**config.mk**
```make
export PLATFORM = asap7
export DESIGN_NAME = btn_fifo_ctrl
export DESIGN_NICKNAME = d
export VERILOG_FILES = /design/src/rtl/btn_fifo_pkg.sv /design/src/rtl/btn_sync_edge.sv /design/src/rtl/btn_fifo_ctrl.sv
export SDC_FILE = /design/constraint.sdc
export NUM_CORES = 1
export LEC_CHECK = 0
export BUFFER_PORTS_ARGS = -buffer_cell BUFx2_ASAP7_75t_R
export CORE_ASPECT_RATIO = 1.75
export CORE_MARGIN = 1.2
export CORE_UTILIZATION = 50
export CORNER = TC
export DETAILED_ROUTE_END_ITERATION = 8
export PLACE_DENSITY = 0.82
export SYNTH_ARGS = -nofsm -noshare
export SYNTH_HDL_FRONTEND = slang
export SYNTH_HIERARCHICAL = 1
export SYNTH_MINIMUM_KEEP_SIZE = 0
export SYNTH_SLANG_ARGS = --single-unit
```
**constraint.sdc**
```tcl
# times in ps, capacitances in fF
create_clock -name clk -period 240 [get_ports clk]
set_input_delay 60 -clock clk [delete_from_list [all_inputs] [get_ports clk]]
set_output_delay 60 -clock clk [all_outputs]
set_load 3 [all_outputs]
```
**src/rtl/btn_fifo_pkg.sv**
```systemverilog
// Shared types and constants for the button-driven FIFO access controller.
// Optional feature macro used by btn_fifo_ctrl: DATA_AUTOINC_EN.
package btn_fifo_pkg;

   localparam int DATA_W_DEF = 8;

   typedef enum logic [1:0] {
      IDLE    = 2'd0,
      WRITE   = 2'd1,
      READ    = 2'd2,
      CAPTURE = 2'd3
   } state_e;

endpackage

```
**src/rtl/btn_sync_edge.sv**
```systemverilog
// Two-flop synchroniser plus delay flop; emits a one-cycle strobe on each
// rising edge of an asynchronous button level.
module btn_sync_edge (
   input  logic clk,
   input  logic reset,
   input  logic btn,
   output logic strobe
);

   // sync_q[0] = s1, sync_q[1] = s2, sync_q[2] = s3 (delay flop)
   logic [2:0] sync_q;

   always_ff @(posedge clk or negedge reset) begin
      if (!reset) begin
         sync_q <= '0;
      end else begin
         sync_q <= {sync_q[1:0], btn};
      end
   end

   assign strobe = sync_q[1] & ~sync_q[2];

endmodule

```
**src/rtl/btn_fifo_ctrl.sv**
```systemverilog
// Turns debounced push/pop buttons into single-cycle FIFO write/read strobes,
// blocks requests against full/empty, and holds the last popped word.
// Build option: define DATA_AUTOINC_EN to write an incrementing counter
// instead of the switch value.
module btn_fifo_ctrl
   import btn_fifo_pkg::*;
#(
   parameter int DATA_W = DATA_W_DEF
) (
   input  logic              clk,
   input  logic              reset,
   input  logic              push_btn,
   input  logic              pop_btn,
   input  logic [DATA_W-1:0] sw_data,
   input  logic              fifo_full,
   input  logic              fifo_empty,
   input  logic [DATA_W-1:0] rd_data,
   input  logic              clr_err,
   output logic              wr_en,
   output logic [DATA_W-1:0] wr_data,
   output logic              rd_en,
   output logic [DATA_W-1:0] disp_data,
   output logic              ovf_err,
   output logic              udf_err
);

   state_e            state_q, state_d;
   logic              push_pend_q, push_pend_d;
   logic              pop_pend_q, pop_pend_d;
   logic              wr_en_q, wr_en_d;
   logic              rd_en_q, rd_en_d;
   logic [DATA_W-1:0] wr_data_q, wr_data_d;
   logic [DATA_W-1:0] disp_q, disp_d;
   logic              ovf_q, ovf_d;
   logic              udf_q, udf_d;
   logic              push_stb, pop_stb;
   logic              push_take, pop_take;
   logic              ovf_set, udf_set;

   btn_sync_edge u_push_sync (
      .clk    (clk),
      .reset  (reset),
      .btn    (push_btn),
      .strobe (push_stb)
   );

   btn_sync_edge u_pop_sync (
      .clk    (clk),
      .reset  (reset),
      .btn    (pop_btn),
      .strobe (pop_stb)
   );

   always_comb begin
      state_d   = state_q;
      push_take = 1'b0;
      pop_take  = 1'b0;
      ovf_set   = 1'b0;
      udf_set   = 1'b0;
      wr_en_d   = 1'b0;
      rd_en_d   = 1'b0;
      wr_data_d = wr_data_q;
      disp_d    = disp_q;

      case (state_q)
         IDLE: begin
            // Push wins; a concurrent pop stays pending for a later IDLE.
            if (push_pend_q) begin
               push_take = 1'b1;
               if (fifo_full) begin
                  ovf_set = 1'b1;
               end else begin
                  state_d = WRITE;
                  wr_en_d = 1'b1;
`ifndef DATA_AUTOINC_EN
                  wr_data_d = sw_data;
`endif
               end
            end else if (pop_pend_q) begin
               pop_take = 1'b1;
               if (fifo_empty) begin
                  udf_set = 1'b1;
               end else begin
                  state_d = READ;
                  rd_en_d = 1'b1;
               end
            end
         end
         WRITE: begin
            state_d = IDLE;
`ifdef DATA_AUTOINC_EN
            wr_data_d = wr_data_q + DATA_W'(1);
`endif
         end
         READ: begin
            state_d = CAPTURE;
         end
         CAPTURE: begin
            disp_d  = rd_data;
            state_d = IDLE;
         end
         default: begin
            state_d = IDLE;
         end
      endcase

      // A new strobe re-arms the flag even in the cycle the old one is taken.
      push_pend_d = push_stb | (push_pend_q & ~push_take);
      pop_pend_d  = pop_stb  | (pop_pend_q  & ~pop_take);
      ovf_d       = ovf_set  | (ovf_q & ~clr_err);
      udf_d       = udf_set  | (udf_q & ~clr_err);
   end

   always_ff @(posedge clk or negedge reset) begin
      if (!reset) begin
         state_q     <= IDLE;
         push_pend_q <= 1'b0;
         pop_pend_q  <= 1'b0;
         wr_en_q     <= 1'b0;
         rd_en_q     <= 1'b0;
         wr_data_q   <= '0;
         disp_q      <= '0;
         ovf_q       <= 1'b0;
         udf_q       <= 1'b0;
      end else begin
         state_q     <= state_d;
         push_pend_q <= push_pend_d;
         pop_pend_q  <= pop_pend_d;
         wr_en_q     <= wr_en_d;
         rd_en_q     <= rd_en_d;
         wr_data_q   <= wr_data_d;
         disp_q      <= disp_d;
         ovf_q       <= ovf_d;
         udf_q       <= udf_d;
      end
   end

   assign wr_en     = wr_en_q;
   assign rd_en     = rd_en_q;
   assign wr_data   = wr_data_q;
   assign disp_data = disp_q;
   assign ovf_err   = ovf_q;
   assign udf_err   = udf_q;

endmodule

```
Word level (Yosys, flattened, before mapping) --
Cells that the tools add are included.
Storage, ports and cells: flip-flop bits (word level) 30, bits in latches 0, RAM bits 0, ROM bits 0, input bits 23, output and inout port bits 20, memories kept 0
Operators by class: add/subtract/negate cells 0, multipliers 0, divide/modulo/power cells 0, magnitude comparators 0, equal/unequal tests 6, shift operators 0, multiplexer cells 24, bitwise logic cells 16, reduce and logical (&&, ||, !) cells 4
Operators with widths (number):
- two-way mux 1 bit | 19
- inequality test 3 bit (second input constant) | 3
- two-way mux 2 bit | 4
- bitwise AND 1 bit | 6
- NOT 1 bit | 6
- one-hot mux 2 bit (3 select lines) | 1
- AND reduction 3 bit | 2
- == test 2 bit (second input constant) | 2
- OR 1 bit | 4
- == test 2 x 1 -> 1 bit (second input constant) | 1
- logical NOT 2 bit | 1
- OR reduction 2 bit | 1

Longest topological paths before layout --
Gate-level depths: netlist (run 1).
depth in word-level cells 6, depth in mapped cells 4, gate-level depth less buffers 4

Modules after synthesis --
The synthesis (run 1) kept the hierarchy.
Modules (own cells, without submodules):
- btn_fifo_ctrl | times used 1, cells an instance 100, area an instance 15.178 sq um, seq. area each 9.098 sq um
- btn_sync_edge | times used 2, cells an instance 7, area an instance 1.458 sq um, seq. area each 1.137 sq um

Worst setup path after synthesis (run 1) --
Ideal clock, no wire load.
kind register to register, start point reg push_pend_q, end point reg wr_data_q[0], in the netlist wr_data[0], arrival time 166.1 ps, setup slack 55.1 ps, cell stages (with the launch flop) 4, path through DFFASRHQNx1 NOR2x2 NAND2x2 AO21x2
Between the ends: longest elaborated chain between the ends 1
Ends and longest elaborated chain:
- start: declaration | RTL line btn_fifo_ctrl.sv:28 | logic push_pend_q, push_pend_d;
- start signal: assignment | RTL line btn_fifo_ctrl.sv:127 | push_pend_q <= push_pend_d;
- AND reduction 3 bit (no line)
- end signal: assignment | RTL line btn_fifo_ctrl.sv:131 | wr_data_q <= wr_data_d;
- end: declaration | RTL line btn_fifo_ctrl.sv:32 | logic [DATA_W-1:0] wr_data_q, wr_data_d;
Every way passes these cells. A chain may end at the register's enable or synchronous reset.

Worst setup path in the final report (run 1) --
start point reg disp_q[4], in the netlist disp_data[4], end point out disp_data[4]
RTL lines:
- start: declaration | RTL line btn_fifo_ctrl.sv:33 | logic [DATA_W-1:0] disp_q, disp_d;
- start signal: assignment | RTL line btn_fifo_ctrl.sv:132 | disp_q <= disp_d;
- end: declaration | RTL line btn_fifo_ctrl.sv:22 | output logic [DATA_W-1:0] disp_data,
No word-level cell between the ends.

==> reports/summary.txt, run 1 <==
drt wl/cell - 1.36 um
crit path time final - 210 ps
Util after Layout - 71.5%
area share of the largest cell type after synthesis - 62.9%
I/O pin count - 43
# port buffers - 42
clock tree from TritonCTS - done
Pleak - 14.8 nW
global placer's final weighted congestion - 0.465
cell count after synthesis - 114
Peak Freq - 4.75 GHz
Power Dens Cells - 22800 nW/um2
Netlist Area Pre-Place - 18.1 um2
pre-CTS setup slack - 41.8 ps
first-pass GRT wire length - 567 um
startpoint of the worst hold path - pop_btn
number of distinct library cells after synthesis - 20
Data required, critical path - 180 ps
async set or reset register ratio after synthesis - 100%
Layout area overhead - 33.8%
H-tree Lvls - 2
crit end category - output port
Final Hold Slack - 10.1 ps
clock net sink count - 30
half-perimeter wire length after placement - 274 um
maximum fanout along the worst path - 2
status - complete, no violations
synthesized flop and latch total - 30
clock network fraction of design power - 13.3%
Seq/Total Area, Yosys - 62.9%
worst r2r src - push_pend_q$_DFF_PN0_
final clock period utilization by the worst path - 87.7%
worst reg2reg path endpoint - wr_data[2]$_DFFE_PN0P_
Layout fillers - 203
final cell area excluding filler cells - 24.2 um2
DRT Pass-1 Iters - 2
height of the die - 10.4 um
path depth of the worst reg2reg path - 3
Layout Cells excl Fill - 245
Psw - 0.206 mW
width of the chip - 6.95 um
VDD IR max - 9300 uV
Final TNS setup - 0 ps
Placement Rows - 28
Critical Path AT - 150 ps
startpoint type of the worst setup path - register
setup violation total in the final timing report - 0
setup skew after layout - 3.85 ps
cell at the root of the clock tree - BUFx2_ASAP7_75t_R
predominant post-synthesis flop cell - DFFASRHQNx1_ASAP7_75t_R
Starting Density - 53.4%
worst hold endpoint - u_pop_sync/sync_q[0]$_DFF_PN0_
Post-Syn Area per Cell - 0.159 um2
share of total power in combinational logic - 44.3%
vias in the first global route - 1294
number of DRC violations after detailed-routing iteration 0 - 6
area of the die - 72.0 um2
number of nets at the end of the flow - 212
leading post-synthesis cells by instance count - 30 x DFFASRHQNx1_ASAP7_75t_R, 29 x INVx1_ASAP7_75t_R, 10 x AND3x1_ASAP7_75t_R
maximum number of pins on one net before global-route repair - 31
maximum number of buffers from clock root to sink - 2
number of hold violations in the final report - 0
Max-cap violations - 0
post-CTS setup buffer count - 0
Multi-input gate area - 4.88 um2
clock-pin slew on the worst setup and hold paths - 26 ps
worst min-delay path category - primary input to register
register cell area after layout - 11.4 um2
crit path setup slack, layout - 29.6 ps
worst setup path category - register to output port
most instantiated library cell after synthesis - DFFASRHQNx1_ASAP7_75t_R
Worst-Margin Slew - 131 ps
DRC errors left - 0
Int Pwr - 0.347 mW
Inserted Diodes - 0
final WL - 334 um
Placement Cell Area - 23.7 um2
overflow left after global routing - 0
total via count after detailed routing - 1201
count of yosys warnings during synthesis - 34
relative slew slack - 59.2%
Floorplan Core Area - 33.9 um2
max-slew violation total from the final report - 0
Cells on Worst Hold Path - 1
unrepaired setup endpoints after global routing - false
count of cells resized by post-cts repair - 0
number of nets with antenna violations after detailed routing - 0
clock latency on the worst-skew pair - 48 ps
cell count after placement - 238
sequential power share - 42.4%
# hold bufs at CTS - 0
power consumption - 0.553 mW
Sw Ratio - 37.2%
cell taking the most area after synthesis - DFFASRHQNx1_ASAP7_75t_R
largest cells by area after synthesis - DFFASRHQNx1_ASAP7_75t_R 63%, INVx1_ASAP7_75t_R 7.0%, AND3x1_ASAP7_75t_R 4.8%
post-detailed-route via-to-cell ratio - 4.90
worst setup slack for register-to-register paths - 34 ps
global-route usage over all layers - 6.10%
share of layout cells above drive strength 1 - 40.2%
clock buffer count from CTS - 5
## how the worst max path moves through the flow
| stage | startpoint | to | slack, ps | cells past startpoint |
|---|---|---|---|---|
| after floorplan | push_pend_q$_DFF_PN0_ | wr_data[0]$_DFFE_PN0P_ | 55 | 3 |
| after global placement | push_pend_q$_DFF_PN0_ | wr_data[0]$_DFFE_PN0P_ | 47 | 3 |
| after detailed placement | push_pend_q$_DFF_PN0_ | wr_data[3]$_DFFE_PN0P_ | 42 | 3 |
| after CTS | wr_data[2]$_DFFE_PN0P_ | wr_data[2] | 29 | 2 |
| after global routing | wr_data[2]$_DFFE_PN0P_ | wr_data[2] | 20 | 2 |
| final | disp_data[4]$_DFFE_PN0P_ | disp_data[4] | 30 | 2 |
## metal layers
metal	global-route usage, %	vias to the layer above	wire [um]
M1	-	462	-
M6	0	0	0
M2	10.7	652	112
M3	13.5	71	176
M5	2.10	0	12
M7	0	-	0
M4	3.25	16	33
## power by group through the flow
stage               sequential [mW]  combinational, mW  clock [mW]
global placement              0.237              0.240           0
finish                        0.234              0.245      0.0736
detailed placement            0.239              0.245           0
CTS                           0.235              0.246      0.0742
global route                  0.238              0.257      0.0794
floorplan                     0.235              0.190           0
## final cells by class
type                            instances  area share, %
Multi-Input combinational cell         49           20.2
Tie cell                               30           5.42
Clock buffer                            7           2.11
Tap cell                               56           6.74
Timing Repair Buffer                   42           12.6
Sequential cell                        30           47.0
Inverter                               31           5.96
## flip-flops by register name (all words and copies together) (netlist names)
name	cells
udf_err	1
wr_data	8
state_q	2
u_push_sync/sync_q	3
rd_en	1
wr_en	1
pop_pend_q	1
push_pend_q	1
disp_data	8
ovf_err	1
u_pop_sync/sync_q	3
## logic make-up (layout without fill, tap and decap cells)
kind of cell,Yosys count,in the layout,share of synthesized area [%]
AO/OA/AOI/OAI,22,22,12.2
buffers and inverters,32,80,9.43
flip-flops,30,30,62.9
other,3,30,0.725
AND/OR/NAND/NOR,27,27,14.8
## cells in the final DEF (no fill, tap or decap), types with 2 or more instances in the layout
cell	count
BUFx2_ASAP7_75t_R	49
DFFASRHQNx1_ASAP7_75t_R	30
TIEHIx1_ASAP7_75t_R	30
INVx1_ASAP7_75t_R	29
AND3x1_ASAP7_75t_R	10
AO21x1_ASAP7_75t_R	8
AND2x2_ASAP7_75t_R	7
AO21x2_ASAP7_75t_R	7
OA21x2_ASAP7_75t_R	4
AND2x4_ASAP7_75t_R	3
OR3x1_ASAP7_75t_R	2
INVx4_ASAP7_75t_R	2
## worst max-delay path, cell delays in order, from the launching register on
cell	delay [ps]
DFFASRHQNx1_ASAP7_75t_R	61
INVx1_ASAP7_75t_R	16
BUFx2_ASAP7_75t_R	25
(Power assumes the default switching activity.)
==> run 2: changes to the inputs <==
Clock period 240 ps to 260 ps, I/O delays scaled along.
==> run 2 against run 1 <==
Against the previous run:
- sequential share of layout area decreased by 0.59 points
- largest power group unchanged
- setup slack improved by 13 ps
- largest cell class unchanged
- hold slack improved by 1.3 ps
- power decreased by 2.6%
- combinational power decreased by 8%
- final cell count increased by 0.41%
- highest routed layer unchanged
==> reports/summary.txt, run 2 (synthesized netlist as in run 1, its figures left out) <==
Max-cap violations - 0
setup violation total in the final timing report - 0
Worst-Margin Slew - 126 ps
most common cell after layout, fill and taps aside - BUFx2_ASAP7_75t_R
Critical Path AT - 152 ps
H-tree Lvls - 2
height of the die - 10.4 um
clock buffer count from CTS - 5
count of cells resized by post-cts repair - 0
clock net sink count - 30
cell at the root of the clock tree - BUFx2_ASAP7_75t_R
Final Hold Slack - 11.4 ps
Util after Layout - 72.4%
Layout area overhead - 35.5%
relative slew slack - 60.6%
cell count after placement - 238
commonest cells after routing, fill and taps aside - 48 x BUFx2_ASAP7_75t_R, 30 x DFFASRHQNx1_ASAP7_75t_R, 30 x TIEHIx1_ASAP7_75t_R
clock tree from TritonCTS - done
# port buffers - 42
number of nets with antenna violations after detailed routing - 0
# hold bufs at CTS - 0
drt wl/cell - 1.38 um
half-perimeter wire length after placement - 279 um
Pleak - 15.3 nW
Power Dens Cells - 22000 nW/um2
worst setup path category - register to output port
unrepaired setup endpoints after global routing - false
crit path time final - 217 ps
number of hold violations in the final report - 0
first-pass GRT wire length - 567 um
Layout Cells excl Fill - 246
number of nets at the end of the flow - 212
DRT Pass-1 Iters - 3
final WL - 339 um
setup skew after layout - 4.69 ps
share of layout cells above drive strength 1 - 40.5%
max-slew violation total from the final report - 0
clock latency on the worst-skew pair - 50 ps
number of DRC violations after detailed-routing iteration 0 - 25
total via count after detailed routing - 1209
overflow left after global routing - 0
worst min-delay path category - primary input to register
clock-pin slew on the worst setup and hold paths - 28 ps
Data required, critical path - 195 ps
power consumption - 0.538 mW
post-detailed-route via-to-cell ratio - 4.91
Placement Rows - 28
Final TNS setup - 0 ps
final clock period utilization by the worst path - 83.4%
Peak Freq - 4.61 GHz
Floorplan Core Area - 33.9 um2
global-route usage over all layers - 6.17%
startpoint type of the worst setup path - register
global placer's final weighted congestion - 0.472
post-CTS setup buffer count - 0
Starting Density - 53.4%
VDD IR max - 7030 uV
width of the chip - 6.95 um
maximum number of pins on one net before global-route repair - 31
maximum number of buffers from clock root to sink - 2
I/O pin count - 43
area of the die - 72.0 um2
crit end category - output port
maximum fanout along the worst path - 2
status - complete, no violations
vias in the first global route - 1284
DRC errors left - 0
Inserted Diodes - 0
[run 2: cell count changes in the layout (fill, tap and decap cells not counted), sizes merged]
cell and change:
BUF +1
[run 2: where the power goes]
group | total, mW | internal (mW) | switching [mW]
clock network | 0.0965 | 0.0520 | 0.0445
logic | 0.226 | 0.102 | 0.123
registers | 0.216 | 0.191 | 0.0251
total | 0.538 | 0.345 | 0.193
[run 2: worst max-delay path, stage by stage (launching register included)]
cell	delay [ps]
DFFASRHQNx1_ASAP7_75t_R	62
INVx1_ASAP7_75t_R	15
BUFx2_ASAP7_75t_R	25
[run 2: routing by layer]
layer | vias to the layer above | GRT usage (%) | wire length [um] | share of wire [%]
M7 | - | 0 | 0 | 0
M4 | 18 | 3.42 | 36 | 11
M2 | 648 | 10.6 | 108 | 32
M1 | 463 | - | - | -
M3 | 80 | 13.5 | 181 | 53
M5 | 0 | 2.49 | 13 | 3.8
M6 | 0 | 0 | 0 | 0
[run 2: worst paths after layout]
check,end,startpoint,slack [ps],cells after the start
min in group asynchronous,udf_err$_DFF_PN0_,reset,31,1
max,wr_data[5],wr_data[5]$_DFFE_PN0P_,43,2
max reg2reg,wr_data[5]$_DFFE_PN0P_,push_pend_q$_DFF_PN0_,53,3
min reg2reg,u_push_sync/sync_q[1]$_DFF_PN0_,u_push_sync/sync_q[0]$_DFF_PN0_,46,1
max in group asynchronous,state_q[1]$_DFFE_PN0P_,reset,197,1
min,u_push_sync/sync_q[0]$_DFF_PN0_,push_btn,11,1
[run 2: layout make-up]
cell class | instances | area [um2]
fillers | 193 | 9.36
well taps | 56 | 1.63
tie cells | 30 | 1.31
clock buffers | 8 | 0.816
flip-flops and latches | 30 | 11.4
inverters | 31 | 1.44
multi-input cells | 49 | 4.88
repair buffers | 42 | 3.06
[run 2: per-stage QoR]
stage	setup WS [ps]	area, um2
after floorplan	75.1	19.3
after global placement	67.6	23.7
after detailed placement	60.0	23.7
after CTS	41.6	24.5
after global routing	34.2	24.5
final	43.1	24.5
==> run 3: changes to the inputs <==
Clock period 260 ps to 220 ps, I/O delays scaled along.
==> run 3 against run 2 <==
Against the previous run:
- via count shrank 1.5%
- hold slack lost 6.9 ps
- cell area down 0.89%
- first-iteration DRC count up 48%
- power grew 12%
- flip-flop and latch count unchanged
- non-clock buffer count up 1
- critical path depth unchanged
- final cell count is the same
- sequential share of layout area is 0.42 points higher
- setup slack worse by 28 ps
- critical endpoint unchanged
- largest cell class unchanged
==> reports/summary.txt, run 3 (synthesized netlist as in run 1, its figures left out) <==
status - complete, no violations
Data required, critical path - 165 ps
Layout area overhead - 34.3%
Worst-Margin Slew - 127 ps
largest stage delay on the critical path - 61 ps
startpoint type of the worst setup path - register
maximum number of buffers from clock root to sink - 2
post-CTS setup buffer count - 0
area of the die - 72.0 um2
Pleak - 14.9 nW
most common cell after layout, fill and taps aside - BUFx2_ASAP7_75t_R
clock buffer count from CTS - 5
Worst path slowest cell - DFFASRHQNx1_ASAP7_75t_R
relative slew slack - 60.4%
cell count after placement - 239
Peak Freq - 4.89 GHz
DRC errors left - 0
critical-path cell list - INVx1 -> BUFx2
width of the chip - 6.95 um
count of cells resized by post-cts repair - 0
clock-pin slew on the worst setup and hold paths - 25 ps
commonest cells after routing, fill and taps aside - 49 x BUFx2_ASAP7_75t_R, 30 x DFFASRHQNx1_ASAP7_75t_R, 30 x TIEHIx1_ASAP7_75t_R
DRT Pass-1 Iters - 2
unrepaired setup endpoints after global routing - false
half-perimeter wire length after placement - 272 um
clock network fraction of design power - 13.4%
Psw - 0.223 mW
H-tree Lvls - 2
vias in the first global route - 1259
post-detailed-route via-to-cell ratio - 4.84
I/O pin count - 43
final cell area excluding filler cells - 24.3 um2
Starting Density - 53.4%
final WL - 326 um
setup violation total in the final timing report - 0
Max-cap violations - 0
global-route usage over all layers - 6.08%
Util after Layout - 71.7%
max-slew violation total from the final report - 0
overflow left after global routing - 0
# hold bufs at CTS - 0
final clock period utilization by the worst path - 92.9%
worst path buffer plus inverter count - 2
Layout Cells excl Fill - 246
share of total power in combinational logic - 44.9%
first-pass GRT wire length - 560 um
maximum number of pins on one net before global-route repair - 31
worst min-delay path category - primary input to register
sequential power share - 41.8%
Int Pwr - 0.381 mW
Floorplan Core Area - 33.9 um2
# port buffers - 42
height of the die - 10.4 um
Power Dens Cells - 24900 nW/um2
global placer's final weighted congestion - 0.462
worst setup path category - register to output port
setup skew after layout - 3.49 ps
VDD IR max - 7490 uV
clock latency on the worst-skew pair - 48 ps
Sw Ratio - 37.0%
Inserted Diodes - 0
Placement Cell Area - 23.8 um2
drt wl/cell - 1.33 um
crit end category - output port
clock tree from TritonCTS - done
number of nets at the end of the flow - 213
Final TNS setup - 0 ps
number of nets with antenna violations after detailed routing - 0
Placement Rows - 28
cell class contributing the biggest share of worst-path delay - flip-flops
Critical Path AT - 149 ps
number of hold violations in the final report - 0
crit path time final - 204 ps
clock net sink count - 30
cell at the root of the clock tree - BUFx2_ASAP7_75t_R
maximum fanout along the worst path - 2
share of layout cells above drive strength 1 - 40.5%
total via count after detailed routing - 1191
number of DRC violations after detailed-routing iteration 0 - 37
-- run 3: final cells by class --
type	instances	area [um2]
Multi-Input combinational cell	49	4.88
Clock buffer	7	0.510
Inverter	31	1.44
Sequential cell	30	11.4
Tap cell	56	1.63
Tie cell	30	1.31
Timing Repair Buffer	43	3.15
Fill cell	203	9.58
-- run 3: worst paths after layout --
check / end / from / cells after the start / slack, ps
setup / recovery: wr_data[5] / wr_data[5]$_DFFE_PN0P_ / 2 / 16
hold / removal: u_push_sync/sync_q[0]$_DFF_PN0_ / push_btn / 1 / 5
setup reg to reg: wr_data[3]$_DFFE_PN0P_ / state_q[0]$_DFFE_PN0P_ / 3 / 19
hold reg to reg: u_push_sync/sync_q[1]$_DFF_PN0_ / u_push_sync/sync_q[0]$_DFF_PN0_ / 1 / 47
max in group asynchronous: disp_data[6]$_DFFE_PN0P_ / reset / 1 / 166
min in group asynchronous: u_pop_sync/sync_q[2]$_DFF_PN0_ / reset / 1 / 23
-- run 3: stage by stage --
| stage | hold WS (ps) | power [mW] | setup WS, ps |
|---|---|---|---|
| detailed placement | 48.8 | 0.531 | 24.9 |
| floorplan | 33.8 | 0.464 | 35.1 |
| CTS | 3.30 | 0.609 | 14.2 |
| finish | 4.51 | 0.604 | 15.5 |
| global route | 0.671 | 0.628 | 6.68 |
| global placement | 47.1 | 0.524 | 29.7 |
-- run 3: routing by layer --
metal	routed length [um]	share of wire (%)	vias up	GRT usage (%)
M7	0	0	-	0
M4	30	9.2	19	2.79
M1	-	-	464	-
M2	112	34	630	11.6
M3	170	52	78	12.9
M6	0	0	0	0
M5	13	4.0	0	2.27
-- run 3: power groups by stage --
stage | Sequential, mW | Combinational [mW] | Clock, mW
final | 0.252 | 0.271 | 0.0808
after global routing | 0.256 | 0.286 | 0.0862
after CTS | 0.253 | 0.275 | 0.0813
after detailed placement | 0.258 | 0.273 | 0
after global placement | 0.256 | 0.268 | 0
after floorplan | 0.257 | 0.207 | 0
